### config.mk
export PLATFORM = ihp-sg13g2
export DESIGN_NAME = jtag_cmd_chain
export DESIGN_NICKNAME = d
export VERILOG_FILES = /design/src/rtl/jtag_cmd_chain.sv
export SDC_FILE = /design/constraint.sdc
export NUM_CORES = 1
export LEC_CHECK = 0
export BUFFER_PORTS_ARGS = -buffer_cell sg13g2_buf_1
export CAP_MARGIN = 15
export CORE_MARGIN = 22
export CORE_UTILIZATION = 40
export DETAILED_ROUTE_END_ITERATION = 10
export PLACE_DENSITY_LB_ADDON = 0.05
export SYNTH_ARGS = -nofsm -noshare
export SYNTH_HDL_FRONTEND = slang
export SYNTH_SLANG_ARGS = --single-unit
### constraint.sdc
create_clock -name JTCK -period 4.4 [get_ports JTCK]
set_input_delay 0.66 -clock JTCK [delete_from_list [all_inputs] [get_ports JTCK]]
set_output_delay 0.66 -clock JTCK [all_outputs]
set_load 0.05 [all_outputs]
### src/rtl/jtag_cmd_chain.sv
// JTAG user-chain to bus-command bridge with a read-return FIFO and sticky status.
// Optional macro JTAG_CHAIN_AUTOINC_EN: advance the address after every command handshake.
module jtag_cmd_chain #(
    parameter int DATA_W    = 32,
    parameter int BUF_DEPTH = 8,
    parameter int BURST_W   = 8
) (
    input  logic                  JTCK,
    input  logic                  JRSTN,
    input  logic                  JTDI,
    input  logic                  JSHIFT,
    input  logic                  JUPDATE,
    input  logic                  JCE,
    input  logic                  JRTI,
    output logic                  JTDO,
    output logic                  cmd_valid,
    input  logic                  cmd_ready,
    output logic                  cmd_write,
    output logic [DATA_W-1:0]     cmd_addr,
    output logic [DATA_W/8-1:0]   cmd_be,
    output logic [BURST_W-1:0]    cmd_burst,
    output logic [DATA_W-1:0]     cmd_wdata,
    input  logic                  rd_valid,
    input  logic [DATA_W-1:0]     rd_data
);

    localparam int SR_W = 4 + DATA_W;
    localparam int PW   = $clog2(BUF_DEPTH);
    localparam int BE_W = DATA_W / 8;

    typedef enum logic [3:0] {
        OP_ADDR   = 4'h1,
        OP_BE     = 4'h2,
        OP_BURST  = 4'h3,
        OP_WRITE  = 4'h4,
        OP_STATUS = 4'h8,
        OP_READ   = 4'h9,
        OP_POP    = 4'hA,
        OP_CLEAR  = 4'hF
    } opcode_e;

    logic [SR_W-1:0]    sr;
    logic [DATA_W-1:0]  cap_reg;
    logic [DATA_W-1:0]  addr_reg;
    logic [BE_W-1:0]    be_reg;
    logic [BURST_W-1:0] burst_reg;

    logic [DATA_W-1:0]  lat_addr;
    logic [BE_W-1:0]    lat_be;
    logic [BURST_W-1:0] lat_burst;
    logic [BURST_W-1:0] rd_left;

    logic [DATA_W-1:0]  mem [BUF_DEPTH];
    logic [PW-1:0]      wr_ptr;
    logic [PW-1:0]      rd_ptr;
    logic [PW:0]        count;
    logic               overflow;
    logic               underflow;
    logic               drop;

    opcode_e            op;
    logic [DATA_W-1:0]  payload;
    logic [BURST_W-1:0] eff_burst;
    logic [BURST_W-1:0] lat_eff_burst;
    logic               busy;
    logic               buf_empty;
    logic               buf_full;
    logic               handshake;
    logic               issue_req;
    logic               issue;
    logic               drop_evt;
    logic               push;
    logic               pop;
    logic               flush;
    logic               mem_we;
    logic [DATA_W-1:0]  status;

    assign op        = opcode_e'(sr[3:0]);
    assign payload   = sr[SR_W-1:4];
    assign JTDO      = sr[0];

    assign eff_burst     = (burst_reg == '0) ? BURST_W'(1) : burst_reg;
    assign lat_eff_burst = (lat_burst == '0) ? BURST_W'(1) : lat_burst;

    assign busy      = cmd_valid || (rd_left != '0);
    assign buf_empty = (count == '0);
    assign buf_full  = (count == (PW+1)'(BUF_DEPTH));
    assign handshake = cmd_valid && cmd_ready;

    assign issue_req = JUPDATE && JRTI && (op == OP_WRITE || op == OP_READ);
    assign issue     = issue_req && !busy;
    assign drop_evt  = issue_req && busy;
    assign push      = rd_valid;
    assign pop       = JUPDATE && (op == OP_POP);
    assign flush     = JUPDATE && (op == OP_CLEAR);

    // A pop in the same cycle frees a slot, so a full buffer still accepts that push.
    assign mem_we = push && !flush && (pop ? !buf_empty : !buf_full);

    assign status = DATA_W'({8'(count), 2'b00, overflow, underflow, drop,
                             buf_empty, buf_full, busy});

    // While a command is outstanding the latched copy is presented, so later
    // configuration updates cannot disturb a command mid-handshake.
    assign cmd_addr  = cmd_valid ? lat_addr  : addr_reg;
    assign cmd_be    = cmd_valid ? lat_be    : be_reg;
    assign cmd_burst = cmd_valid ? lat_burst : burst_reg;

    always_ff @(posedge JTCK) begin
        if (!JRSTN) begin
            sr <= '0;
        end else if (JCE) begin
            sr <= JSHIFT ? {JTDI, sr[SR_W-1:1]} : {cap_reg, 4'h0};
        end
    end

    always_ff @(posedge JTCK) begin
        if (!JRSTN) begin
            addr_reg  <= '0;
            be_reg    <= '1;
            burst_reg <= '0;
        end else begin
            if (JUPDATE && op == OP_ADDR) begin
                addr_reg <= payload;
`ifdef JTAG_CHAIN_AUTOINC_EN
            end else if (handshake) begin
                addr_reg <= addr_reg + DATA_W'(lat_eff_burst) * DATA_W'(BE_W);
`endif
            end
            if (JUPDATE && op == OP_BE) begin
                be_reg <= payload[BE_W-1:0];
            end
            if (JUPDATE && op == OP_BURST) begin
                burst_reg <= (payload[BURST_W-1:0] == '0) ? BURST_W'(1) : payload[BURST_W-1:0];
            end
        end
    end

    always_ff @(posedge JTCK) begin
        if (!JRSTN) begin
            cmd_valid <= 1'b0;
            cmd_write <= 1'b0;
            cmd_wdata <= '0;
            lat_addr  <= '0;
            lat_be    <= '1;
            lat_burst <= '0;
            rd_left   <= '0;
        end else if (issue) begin
            cmd_valid <= 1'b1;
            cmd_write <= (op == OP_WRITE);
            lat_addr  <= addr_reg;
            lat_be    <= be_reg;
            lat_burst <= burst_reg;
            rd_left   <= (op == OP_READ) ? eff_burst : '0;
            if (op == OP_WRITE) begin
                cmd_wdata <= payload;
            end
        end else begin
            if (handshake) begin
                cmd_valid <= 1'b0;
            end
            // Discarded overflow words still count toward burst completion.
            if (rd_valid && rd_left != '0) begin
                rd_left <= rd_left - 1'b1;
            end
        end
    end

    // NOTE: the buffer storage has no reset; the pointers and count define
    // which entries are meaningful, so clearing the array would only add logic.
    always_ff @(posedge JTCK) begin
        if (JRSTN && mem_we) begin
            mem[wr_ptr] <= rd_data;
        end
    end

    always_ff @(posedge JTCK) begin
        if (!JRSTN) begin
            cap_reg   <= '0;
            wr_ptr    <= '0;
            rd_ptr    <= '0;
            count     <= '0;
            overflow  <= 1'b0;
            underflow <= 1'b0;
            drop      <= 1'b0;
        end else begin
            if (drop_evt) begin
                drop <= 1'b1;
            end
            if (flush) begin
                wr_ptr    <= '0;
                rd_ptr    <= '0;
                count     <= '0;
                overflow  <= 1'b0;
                underflow <= 1'b0;
                drop      <= 1'b0;
            end else begin
                case ({push, pop})
                    2'b10: begin
                        if (buf_full) begin
                            overflow <= 1'b1;
                        end else begin
                            wr_ptr <= wr_ptr + 1'b1;
                            count  <= count + 1'b1;
                        end
                    end
                    2'b01: begin
                        if (buf_empty) begin
                            underflow <= 1'b1;
                            cap_reg   <= '0;
                        end else begin
                            cap_reg <= mem[rd_ptr];
                            rd_ptr  <= rd_ptr + 1'b1;
                            count   <= count - 1'b1;
                        end
                    end
                    2'b11: begin
                        // Empty buffer: the arriving word bypasses storage straight to the pop.
                        if (buf_empty) begin
                            cap_reg <= rd_data;
                        end else begin
                            cap_reg <= mem[rd_ptr];
                            rd_ptr  <= rd_ptr + 1'b1;
                            wr_ptr  <= wr_ptr + 1'b1;
                        end
                    end
                    default: ;
                endcase
            end
            if (JUPDATE && op == OP_STATUS) begin
                cap_reg <= status;
            end
        end
    end

endmodule

### ihp-sg13g2_excerpts/config.mk
# Excerpt of ihp-sg13g2/config.mk
# A value set with ?= is a default, which the design's own settings replace.
export DONT_USE_CELLS += \
sg13g2_lgcp_1 \
sg13g2_sighold \
sg13g2_slgcp_1 \
sg13g2_dfrbp_2
export IO_PLACER_V ?= Metal2
export IO_PLACER_H ?= Metal3
export CORE_MARGIN ?= 17.5
export PLACE_DENSITY ?= 0.65
export MIN_ROUTING_LAYER    ?= Metal2
export MAX_ROUTING_LAYER    ?= Metal5
### ihp-sg13g2_excerpts/tech.lef
# Excerpt of ihp-sg13g2/lef/sg13g2_tech.lef
LAYER Metal1
  TYPE ROUTING ;
  DIRECTION HORIZONTAL ;
  PITCH 0.42 ;
  WIDTH 0.16 ;
END Metal1
LAYER Metal2
  TYPE ROUTING ;
  DIRECTION VERTICAL ;
  PITCH 0.48 ;
  WIDTH 0.20 ;
END Metal2
LAYER Metal3
  TYPE ROUTING ;
  DIRECTION HORIZONTAL ;
  PITCH 0.42 ;
  WIDTH 0.20 ;
END Metal3
LAYER Metal4
  TYPE ROUTING ;
  DIRECTION VERTICAL ;
  PITCH 0.48 ;
  WIDTH 0.20 ;
END Metal4
LAYER Metal5
  TYPE ROUTING ;
  DIRECTION HORIZONTAL ;
  PITCH 0.42 ;
  WIDTH 0.20 ;
END Metal5
# Excerpt of ihp-sg13g2/lef/sg13g2_stdcell.lef
SITE CoreSite
  CLASS CORE ;
  SIZE 0.48 BY 3.78 ;
END CoreSite
### ihp-sg13g2_excerpts/setRC.tcl
# Excerpt of ihp-sg13g2/setRC.tcl
# Resistance in kohm and capacitance in pF, per um of wire. Final timing uses extracted values instead.
set_layer_rc -layer Metal2 -resistance 2.53519E-03 -capacitance 1.69121E-04
set_layer_rc -layer Metal3 -resistance 1.54329E-03 -capacitance 1.82832E-04
set_layer_rc -layer Metal4 -resistance 6.31424E-04 -capacitance 1.66454E-04
set_layer_rc -layer Metal5 -resistance 6.84051E-04 -capacitance 8.57431E-05
set_wire_rc -signal -resistance 2.07259E-03 -capacitance 1.73072E-04
set_wire_rc -clock -resistance 2.48603E-03 -capacitance 1.44812E-04
### ihp-sg13g2_excerpts/cells.lib
/* An excerpt, not the whole library; the values are those that the flow read. It holds, for a
   selection of cell families, the type with the most instances after synthesis (run 1). Some cells
   of the worst setup path after synthesis (run 1) are included. Delay tables are given for some
   arcs of that path, cut to the rows and columns near its slews and loads. Where several tables fit
   an arc's edges, the slowest sets its delay; tables that set no delay on this path are left out.
   Further tables are examples, with their first few index points only. Other cells, attributes and
   tables are omitted. */
/* ihp-sg13g2/lib/sg13g2_stdcell_typ_1p20V_25C.lib */
library (sg13g2_stdcell_typ_1p20V_25C) {
  delay_model : table_lookup;
  capacitive_load_unit (1,pf);
  leakage_power_unit : "1pW";
  time_unit : "1ns";
  voltage_unit : "1V";
  nom_temperature : 25;
  nom_voltage : 1.2;
  operating_conditions (sg13g2_stdcell_typ_1p20V_25C) {
    process : 1;
    temperature : 25;
    voltage : 1.2;
  }
  lu_table_template (TIMING_DELAY_7x7ds1) {
    variable_1 : input_net_transition;
    variable_2 : total_output_net_capacitance;
  }
  power_lut_template (passive_POWER_7x1ds1) {
    variable_1 : input_transition_time;
  }
  cell (sg13g2_buf_4) {
    area : 14.5152;
    pin (X) {
      direction : "output";
      function : "A";
      timing () {
        related_pin : "A";
        timing_sense : positive_unate;
        timing_type : combinational;
        cell_fall (TIMING_DELAY_7x7ds1) {
          index_1 ("0.0186, 0.0966");
          index_2 ("0.001, 0.0936");
          values ( \
            "0.0624446, 0.126646", \
            "0.0998451, 0.165055" \
          );
        }
      }
    }
    pin (A) {
      direction : "input";
      capacitance : 0.00370215;
    }
  }
  cell (sg13g2_dfrbpq_1) {
    area : 48.9888;
    cell_leakage_power : 510.516;
    pin (Q) {
      direction : "output";
      function : "IQ";
    }
    pin (CLK) {
      direction : "input";
      capacitance : 0.00276968;
      internal_power () {
        rise_power (passive_POWER_7x1ds1) {
          index_1 ("0.0186, 0.0966, 0.174");
          values ( \
            "0.0110468, 0.0106605, 0.0106869" \
          );
        }
      }
    }
    pin (D) {
      direction : "input";
      capacitance : 0.00141962;
    }
    pin (RESET_B) {
      direction : "input";
      capacitance : 0.00508666;
    }
    ff (IQ,IQN) {
      clear : "RESET_B'";
      clocked_on : "CLK";
      next_state : "D";
    }
  }
  cell (sg13g2_mux2_1) {
    area : 18.144;
    cell_leakage_power : 246.339;
    pin (X) {
      direction : "output";
      function : "(!S*A0)+(S*A1)";
      timing () {
        related_pin : "S";
        timing_sense : positive_unate;
        timing_type : combinational;
        when : "(!A0 * A1)";
        cell_fall (TIMING_DELAY_7x7ds1) {
          index_1 ("0.0186, 0.0966");
          index_2 ("0.001, 0.0234");
          values ( \
            "0.108231, 0.174103", \
            "0.13872, 0.20482" \
          );
        }
      }
    }
    pin (A0) {
      direction : "input";
      capacitance : 0.00278055;
    }
    pin (A1) {
      direction : "input";
      capacitance : 0.00288461;
    }
    pin (S) {
      direction : "input";
      capacitance : 0.00505031;
    }
  }
  cell (sg13g2_nand2_1) {
    area : 7.2576;
    cell_leakage_power : 81.2456;
    pin (Y) {
      direction : "output";
      function : "!(A*B)";
    }
    pin (A) {
      direction : "input";
      capacitance : 0.00288593;
    }
    pin (B) {
      direction : "input";
      capacitance : 0.00297812;
    }
  }
  cell (sg13g2_nand2b_1) {
    area : 9.072;
    pin (Y) {
      direction : "output";
      function : "!(!A_N*B)";
      timing () {
        related_pin : "B";
        timing_sense : negative_unate;
        timing_type : combinational;
        cell_fall (TIMING_DELAY_7x7ds1) {
          index_1 ("0.0186, 0.0966, 0.174");
          index_2 ("0.001, 0.0234, 0.039");
          values ( \
            "0.0378554, 0.132506, 0.196462", \
            "0.0611691, 0.167966, 0.232847", \
            "0.0754259, 0.198831, 0.266945" \
          );
        }
      }
    }
    pin (A_N) {
      direction : "input";
      capacitance : 0.00224218;
    }
    pin (B) {
      direction : "input";
      capacitance : 0.00302537;
    }
  }
  cell (sg13g2_or4_1) {
    area : 14.5152;
    pin (X) {
      direction : "output";
      function : "(A+B+C+D)";
      timing () {
        related_pin : "B";
        timing_sense : positive_unate;
        timing_type : combinational;
        cell_fall (TIMING_DELAY_7x7ds1) {
          index_1 ("0.0186, 0.0966, 0.174");
          index_2 ("0.001, 0.0234");
          values ( \
            "0.181325, 0.268258", \
            "0.207851, 0.294941", \
            "0.227657, 0.315357" \
          );
        }
      }
    }
    pin (A) {
      direction : "input";
      capacitance : 0.00258785;
    }
    pin (B) {
      direction : "input";
      capacitance : 0.00249715;
    }
    pin (C) {
      direction : "input";
      capacitance : 0.00246439;
    }
    pin (D) {
      direction : "input";
      capacitance : 0.00238229;
    }
  }
}
# After elaboration in Yosys (flattened, before gate mapping)
# Memory sizes are Yosys's and may differ from the RTL's. A register that Yosys moved wholly into a read port is not among the register bits.
# Cells that the tools add are included.
dict set report totals {
  out_inout_bits 79
  latch_bits 0
  mem_bits_rw 256
  mem_bits_ro 0
  wordCells 113
  inputBits 41
  mem_count 1
  ff_bits 211
}
dict set report op_classes {
  div_mod_pow 0
  n_reduce_logical 42
  n_lt_le_gt_ge 0
  mux 27
  shift 0
  bitwise_logic 3
  eq_ne 16
  n_mul 0
  add_sub_neg 5
}
# name depth word_bits rd rd_clocked_by_memory_dff write_ports line
set memory_table {}
lappend memory_table {mem 8 32 1 1 1 53} ;# logic [DATA_W-1:0] mem [BUF_DEPTH];
# operator count
set op_table {}
lappend op_table {{32-bit 2-to-1 mux} 3}
lappend op_table {{32-bit one-hot mux with 2 select lines} 1}
lappend op_table {{8-bit 2-to-1 mux} 6}
lappend op_table {{36-bit 2-to-1 mux} 1}
lappend op_table {{12-bit 2-to-1 mux} 2}
lappend op_table {{4-bit == test (second input constant)} 5}
lappend op_table {{8-bit zero test} 2}
lappend op_table {{1-bit logical AND} 15}
lappend op_table {{3-bit 2-to-1 mux} 4}
lappend op_table {{4-bit 2-to-1 mux} 3}
lappend op_table {{2-bit AND reduction} 6}
lappend op_table {{2-bit nonzero test} 5}
lappend op_table {{4-bit by 2-bit == test with 1-bit output (second input constant)} 2}
lappend op_table {{4-bit one-hot mux with 2 select lines} 1}
lappend op_table {{8-bit nonzero test} 1}
lappend op_table {{8-bit by 1-bit subtractor with 8-bit output (second input constant)} 1}
lappend op_table {{3-bit by 1-bit adder with 3-bit output (second input constant)} 2}
lappend op_table {{2-bit != test (second input constant)} 3}
lappend op_table {{3-bit one-hot mux with 2 select lines} 1}
lappend op_table {{3-bit AND reduction} 2}
lappend op_table {{2-bit OR reduction} 3}
lappend op_table {{1-bit 2-to-1 mux} 5}
lappend op_table {{4-bit by 1-bit adder with 4-bit output (second input constant)} 1}
lappend op_table {{2-bit == test (second input constant)} 2}
lappend op_table {{other kinds (10)} 16}

# Logic depth before layout (Yosys ltp)
# Gate-level depths: netlist (run 1).
dict set report logic_depth {
  depth_word 8
  depth_mapped 11
  mapped_depth_nobuf 5
}

# Worst setup path before layout (run 1)
# No wires, ideal clock.
dict set report synth_timing {
  path_kind {input-to-reg}
  from {in JUPDATE}
  to {mem mem[7][12]}
  arrival_time_ns 1.795
  path_buffers 6
  setup_ns 0.118
  required_time_ns 4.282
  stages 11
  path_slack_ns 2.487
  cell_sequence {buf_2 -> nand2b_1 -> buf_4 -> or3_1 -> buf_4 -> mux2_1 -> buf_4 -> or4_1 -> buf_8 -> buf_16 -> mux2_1}
}
dict set report synth_via {
  elab_chain_cells 7
  elab_cells_between_ends 9
  cone_classes {mux (3); reduce/logical (6)}
}
# item line
set synth_lines {}
lappend synth_lines {{from (decl)} 12} ;# input logic JUPDATE,
lappend synth_lines {{1-bit logical AND} 95} ;# assign flush = JUPDATE && (op == OP_CLEAR);
lappend synth_lines {{1-bit zero test} 98} ;# assign mem_we = push && !flush && (pop ? !buf_empty : !buf_full);
lappend synth_lines {{1-bit logical AND} 98}
lappend synth_lines {{1-bit logical AND (*)} 98}
lappend synth_lines {{1-bit logical AND (*)} 172} ;# if (JRSTN && mem_we) begin
lappend synth_lines {{1-bit 2-to-1 mux (*)} 172}
lappend synth_lines {{1-bit 2-to-1 mux (not written as such) (*)} 173} ;# mem[wr_ptr] <= rd_data;
lappend synth_lines {{to (decl)} 53}
# Mark *: on every way between the ends. The rest lies on a longest branch, timed or not.

# Worst setup path after layout (run 1)
dict set report layout_timing {
  from {in JUPDATE}
  to {mem mem[5][17]}
}
# Same word-level chain as after synthesis.

# Cells and area after synthesis (run 1), for the excerpt's cell types
# lib_cell count total_area_um2
set synth_cells_by_type {}
lappend synth_cells_by_type {dfrbpq_1 470 23024.7}
lappend synth_cells_by_type {mux2_1 415 7529.8}
lappend synth_cells_by_type {nand2_1 174 1262.8}
lappend synth_cells_by_type {nand2b_1 44 399.2}
lappend synth_cells_by_type {buf_4 30 435.5}
lappend synth_cells_by_type {or4_1 11 159.7}
lappend synth_cells_by_type {{other types (29)} 780 8561.8}
lappend synth_cells_by_type {total 1924 41373.4}

# Slew, load and delay along the worst setup path after synthesis (run 1)
# No wires, ideal clock.
dict set report synth_path_start {
  path_kind {input-to-reg}
  input_arrival_ns 0.6600
}
# lib_cell arc edges input_transition_ns load_pF cell_delay_ns
set synth_path_arcs {}
lappend synth_path_arcs {buf_2 {A -> X} {rise -> rise} 0.0000 0.0148 0.0683}
lappend synth_path_arcs {nand2b_1 {B -> Y} {rise -> fall} 0.0412 0.0036 0.0558}
lappend synth_path_arcs {buf_4 {A -> X} {fall -> fall} 0.0378 0.0156 0.0818}
lappend synth_path_arcs {or3_1 {C -> X} {fall -> fall} 0.0276 0.0036 0.1244}
lappend synth_path_arcs {buf_4 {A -> X} {fall -> fall} 0.0360 0.0126 0.0788}
lappend synth_path_arcs {mux2_1 {S -> X} {fall -> fall} 0.0254 0.0036 0.1184}
lappend synth_path_arcs {buf_4 {A -> X} {fall -> fall} 0.0375 0.0234 0.0871}
lappend synth_path_arcs {or4_1 {B -> X} {fall -> fall} 0.0332 0.0084 0.2151}
lappend synth_path_arcs {buf_8 {A -> X} {fall -> fall} 0.0596 0.0603 0.1036}
lappend synth_path_arcs {buf_16 {A -> X} {fall -> fall} 0.0390 0.0500 0.0816}
lappend synth_path_arcs {mux2_1 {S -> X} {fall -> rise} 0.0259 0.0014 0.1200}
dict set report synth_path_end {
  arrival_time_ns 1.7948
  required_time_ns 4.2822
  path_slack_ns 2.4874
}

==> impl_metrics.yaml, run 1 <==
outcome:
  run_status: "complete, but fails checks"
  failed_checks: "max-fanout violations"
grt:
  antenna_found_initial: 0
  first_global_vias: 16000
  global_route_wire_length_before_repair_mm: 118
  globalRoute.totalOverflow: 0
  maximum_number_of_pins_on_one_net_before_global_route_repair: 17
  grtUsageTotal_pct: 7.75
layout:
  fillers: 5776
  final_cells: 2585
  seq_area_sq_mm: 0.0230
  largest_register_ff_count: 256
  multiInputGateArea_sq_mm: 0.0160
  top_regs: "mem x256, sr x36"
  post_route_cells_drive_above_1_share_pct: 3.52
  area_growth_pct: 17.5
  insertedDiodeCount: 0
  layout.cell_area.non_filler_sq_mm: 0.0486
  largest-register: "mem"
  final_core_util_pct: 47.7
  final_nets: 2622
clocking:
  path_clk_slew_ps: 20
  htree_num_levels: 4
  cts_setup_buffers: 0
  clock_path_buffers: 3
  cts_tree: "built"
  cts_root_buffer: "sg13g2_buf_16"
  hold_buffers: 0
  ctsResizeCount: 0
  clock_latency_ps: 330
  cts-buffers-inserted: 76
  cts_sinks: 470
critical_path:
  critPathRequiredTime_ps: 4610
  cp.arrival_ps: 2620
  worst_path_cell_chain: "buf_1 -> nand2b_1 -> or3_1 -> mux2_1 -> nor4_2 -> buf_1 -> buf_1 -> mux2_1"
  cp_max_fo: 8
  critical_path_startpoint: "JUPDATE"
  critical-path-top-cell-by-count: "sg13g2_buf_1"
  crit_path_end_kind: "register"
  crit_path_max_incr_delay_ps: 370
  critPathKind: "input pin to register"
  cp-start-kind: "input pin"
  reg2reg_from: "sr[1]$_SDFFE_PN0P_"
  critPathSlowestCell: "sg13g2_buf_1"
logic_synthesis:
  syn-mean-instance-area_sq_um: 21.5
  ys_seq_elements: 470
  synth.top_cells.by_area: "sg13g2_dfrbpq_1 56%, sg13g2_mux2_1 18%, sg13g2_mux4_1 4.1%, sg13g2_a21oi_1 3.6%, sg13g2_nand2_1 3.1%"
  synth.distinct_cells: 35
  synthDominantAreaCellType: "sg13g2_dfrbpq_1"
  yosys.area.top_type_share_pct: 55.7
  syn_area_sq_mm: 0.0414
  yosys_warnings: 1
  dominantRegCellSynth: "sg13g2_dfrbpq_1"
  syn-instance-count: 1924
  yosysMostFrequentCell: "sg13g2_dfrbpq_1"
  seq_area_frac_synth_pct: 55.7
  synth_top_cells_by_count: "470 x sg13g2_dfrbpq_1, 415 x sg13g2_mux2_1, 174 x sg13g2_nand2_1"
drt:
  post_dr_vias_cell: 5.71
  route.detailed.wl_per_inst_um: 30.5
  post-route-drc-count: 0
  drt_first_pass_iters: 6
  drt-initial-drc-count: 567
  final_ant_viol_nets: 0
  finalWirelength_mm: 78.8
  dr_total_vias: 14800
floorplan:
  die_width_um: 366
  die_h_um: 366
  floorplan.die_area_sq_mm: 0.134
  row_count: 84
  ios: 120
  number_of_tap_cells_inserted: 0
  placeable_area_sq_mm: 0.102
  start_util_pct: 40.6
power_and_ir_drop:
  power_leakage_nw: 3600
  peakVddDrop_uv: 2860
  pwr_density_cell_mw_per_mm2: 224
placed_design:
  port_buffers: 119
  place.detailed.instances: 2503
  dpl_wire_length_mm: 60.2
  total_cell_area_at_the_placement_stage_sq_mm: 0.0449
  place.gp.congestion: 0.482
timing:
  finalClockSkew_ps: 6.90
  time_the_worst_path_needs_with_i_o_delays_and_setup_ps: 2410
  final_min_period_over_clock_period_pct: 54.7
  finalHoldViolCount: 0
  final_max_slew_viol_count: 0
  finalSetupTns_ps: 0
  timing.hold.ws_ps: 291
  fanout_violations: 1
  max-slew-margin-rel_pct: 69.4
  worst_slew_pin_slew_ps: 767
  max_freq_ghz: 0.415
  setup_viol: 0
  rsz_0062_raised_after_global_routing: "no"
worst_hold_path:
  worst_hold_startpoint: "underflow$_SDFFE_PP0P_"
  hp-class: "register to register"
run:
  maxCapViolations: 0
==> logic make-up after synthesis <==
family	synth area share (%)
AO/OA/AOI/OAI	6.14
XOR/XNOR	0.211
buffers and inverters	5.70
flip-flops	55.7
multiplexers	22.3
other	0.0175
AND/OR/NAND/NOR	10.0
==> cell usage in the layout (no fill, tap or decap), types with 18 or more instances in the layout <==
cell / netlist / final
sg13g2_mux2_1: 415 / 415
sg13g2_buf_16: 3 / 81
sg13g2_a221oi_1: 24 / 24
sg13g2_and2_1: 37 / 37
sg13g2_nand2b_1: 44 / 44
sg13g2_nor3_1: 20 / 20
sg13g2_o21ai_1: 61 / 61
sg13g2_nor2_1: 90 / 90
sg13g2_inv_1: 18 / 18
sg13g2_buf_1: 135 / 332
sg13g2_tiehi: 1 / 470
sg13g2_mux4_1: 44 / 44
sg13g2_dfrbpq_1: 470 / 470
sg13g2_nor2b_1: 34 / 34
sg13g2_nand2_1: 174 / 174
sg13g2_a21oi_1: 163 / 163
sg13g2_nand3_1: 32 / 32
==> report_power, final <==
group	switching [mW]	internal (mW)
Combinational	0.284	0.316
Clock	1.32	2.67
Sequential	0.111	6.18
==> worst max-delay path, delay by kind of cell <==
kind,cells,cell delay [ps]
and+or+nand+nor,3,740
muxes,2,430
buffers and inverters,3,770
==> area by class of cell <==
class | instances | share of cell area [%]
inverter | 20 | 0.231
clock buffer | 81 | 7.56
timing repair buffer | 332 | 4.96
tie | 470 | 7.02
multi-input combinational | 1211 | 32.9
sequential | 470 | 47.4
clock inverter | 1 | 0.0149
==> worst paths after layout <==
kind / to / slack [ps] / depth (start not counted)
setup reg to reg: mem[5][17]$_DFFE_PP_ / 2090 / 8
setup / recovery: mem[5][17]$_DFFE_PP_ / 1990 / 8
hold reg to reg: underflow$_SDFFE_PP0P_ / 290 / 2
hold / removal: underflow$_SDFFE_PP0P_ / 290 / 2
==> metrics by stage <==
step | power, mW | setup slack (ps)
2_1_floorplan | 6.78 | 2490
3_3_place_gp | 6.93 | 1620
3_5_place_dp | 6.93 | 1610
4_1_cts | 10.9 | 1940
5_1_grt | 11.2 | 1850
6_report | 10.9 | 1990
==> layer usage <==
layer | global-route usage (%) | wire, um | vias up
Metal1 | - | - | 7978
Metal5 | 0 | 1 | -
Metal4 | 0.0478 | 1070 | 2
Metal2 | 17.7 | 39800 | 6688
Metal3 | 13.6 | 37900 | 105
Note: power is estimated with default switching activity, not from simulation.
==> inputs of run 2 (changes only) <==
==> constraint.sdc (replaced) <==
create_clock -name JTCK -period 2.3 [get_ports JTCK]
set_input_delay 0.345 -clock JTCK [delete_from_list [all_inputs] [get_ports JTCK]]
set_output_delay 0.345 -clock JTCK [all_outputs]
set_load 0.05 [all_outputs]
==> impl_metrics.yaml, run 2 (synthesized netlist as in run 1, its figures left out) <==
grt:
  antenna_found_initial: 1
  global_route_wire_length_before_repair_mm: 121
  first_global_vias: 16200
  globalRoute.totalOverflow: 0
  grtUsageTotal_pct: 7.92
  maximum_number_of_pins_on_one_net_before_global_route_repair: 17
timing:
  finalSetupTns_ps: 0
  worst_slew_pin_slew_ps: 428
  fanout_violations: 1
  max-slew-margin-rel_pct: 82.9
  final_max_slew_viol_count: 0
  final_min_period_over_clock_period_pct: 85.4
  time_the_worst_path_needs_with_i_o_delays_and_setup_ps: 1970
  rsz_0062_raised_after_global_routing: "no"
  setup_viol: 0
  finalHoldViolCount: 0
  finalClockSkew_ps: 8.25
  timing.hold.ws_ps: 213
  max_freq_ghz: 0.509
power_and_ir_drop:
  cellInternalPower_mw: 17.5
  power.sequential.fraction_pct: 57.8
  power.switching_mw: 3.29
  power.combinational.fraction_pct: 5.4
  clkPwrFrac_pct: 36.8
  power.switching_fraction_pct: 15.8
  pwr_density_cell_mw_per_mm2: 426
  power_leakage_nw: 3580
  peakVddDrop_uv: 7200
clocking:
  cts_sinks: 470
  clock_latency_ps: 330
  path_clk_slew_ps: 20
  htree_num_levels: 4
  cts_setup_buffers: 0
  cts_tree: "built"
  ctsResizeCount: 0
  hold_buffers: 0
  cts-buffers-inserted: 76
  clock_path_buffers: 3
  cts_root_buffer: "sg13g2_buf_16"
critical_path:
  critPathKind: "register to primary output"
  critical-path-top-cell-by-count: "sg13g2_buf_1"
  critPathSlowestCell: "sg13g2_dfrbpq_1"
  critical_path_startpoint: "cmd_valid$_SDFFE_PN0P_"
  worstReg2RegEnd: "mem[7][11]$_DFFE_PP_"
  path_buf_inv: 3
  timing.critical_path.to: "cmd_addr[26]"
  reg2reg_from: "sr[0]$_SDFFE_PN0P_"
  crit_path_max_incr_delay_ps: 320
  regToRegSetupSlack_ps: 400
  cp-start-kind: "register"
  crit_path_end_kind: "primary output"
  r2r_cells: 6
  crit_cells: 4
  worst_path_cell_chain: "buf_1 -> buf_1 -> mux2_1 -> buf_1"
  cp.arrival_ps: 1620
  cp_max_fo: 8
  critPathRequiredTime_ps: 1960
  crit_family: "buffers and inverters"
floorplan:
  die_width_um: 366
  ios: 120
  start_util_pct: 40.6
  placeable_area_sq_mm: 0.102
  floorplan.die_area_sq_mm: 0.134
  die_h_um: 366
  row_count: 84
  number_of_tap_cells_inserted: 0
drt:
  drt-initial-drc-count: 496
  finalWirelength_mm: 80.5
  final_ant_viol_nets: 0
  drt_first_pass_iters: 4
  route.detailed.wl_per_inst_um: 30.8
  dr_total_vias: 15000
  post_dr_vias_cell: 5.72
  post-route-drc-count: 0
outcome:
  failed_checks: "max-fanout violations"
  run_status: "complete, but fails checks"
run:
  maxCapViolations: 0
placed_design:
  place.gp.congestion: 0.479
  port_buffers: 119
  dpl_wire_length_mm: 60.9
layout:
  final_nets: 2650
  post_route_cells_drive_above_1_share_pct: 4.63
  area_growth_pct: 18.3
  largest_register_ff_count: 256
  top_regs: "mem x256, sr x36"
  largest-register: "mem"
  layout_common_cells: "470 x sg13g2_dfrbpq_1, 470 x sg13g2_tiehi, 415 x sg13g2_mux2_1"
  insertedDiodeCount: 0
worst_hold_path:
  hp-class: "input pin to register"
==> run 2: cell types whose count changed in the layout (fill, tap and decap cells not counted), sizes merged <==
cell,previous run,this run
buf,413,441
==> run 2: worst register-to-register path: stages (launching register included) <==
cell and delay, ps:
sg13g2_dfrbpq_1 260, sg13g2_nand2b_1 210, sg13g2_or3_1 260, sg13g2_mux2_1 260, sg13g2_or4_1 360, sg13g2_buf_4 250
sg13g2_mux2_1 180
==> run 2: stage by stage <==
step	power [mW]	area (sq um)	cells	worst slack, ps	util (%)
after floorplan	13.0	44800	2393	647	-
after global placement	13.2	45200	2531	247	44.4
after detailed placement	13.3	45200	2531	199	44.4
after CTS	21.0	48900	2613	224	48.0
after global routing	21.4	48900	2613	174	48.0
final	20.8	48900	2613	335	48.0
==> run 2: worst min-delay path by stage <==
stage | start | end | slack (ps) | cells after the start
floorplan | drop$_SDFFE_PP0P_ | drop$_SDFFE_PP0P_ | 260 | 2
global placement | underflow$_SDFFE_PP0P_ | underflow$_SDFFE_PP0P_ | 280 | 2
detailed placement | underflow$_SDFFE_PP0P_ | underflow$_SDFFE_PP0P_ | 280 | 2
CTS | cmd_ready | cmd_valid$_SDFFE_PN0P_ | 160 | 3
global route | cmd_ready | cmd_valid$_SDFFE_PN0P_ | 180 | 3
finish | cmd_ready | cmd_valid$_SDFFE_PN0P_ | 210 | 3
==> run 2: power by group through the flow <==
stage / combinational [mW] / sequential (mW) / clock (mW)
after floorplan: 0.950 / 12.0 / 0
after global placement: 1.12 / 12.1 / 0
after detailed placement: 1.13 / 12.1 / 0
after CTS: 1.14 / 12.0 / 7.78
after global routing: 1.26 / 12.1 / 8.09
final: 1.13 / 12.0 / 7.67
==> run 2: metal layers <==
| metal | GRT usage (%) | routed length (um) |
|---|---|---|
| Metal3 | 13.9 | 38700 |
| Metal2 | 18.1 | 41000 |
| Metal5 | 0 | 72 |
| Metal4 | 0 | 755 |
==> run 2: layout make-up <==
class / instances / area (sq um)
inverters: 20 / 112
flip-flops and latches: 470 / 23000
fillers: 5788 / 53000
clock inverters: 1 / 7.26
multi-input cells: 1211 / 16000
tie cells: 470 / 3410
clock buffers: 81 / 3670
repair buffers: 360 / 2710
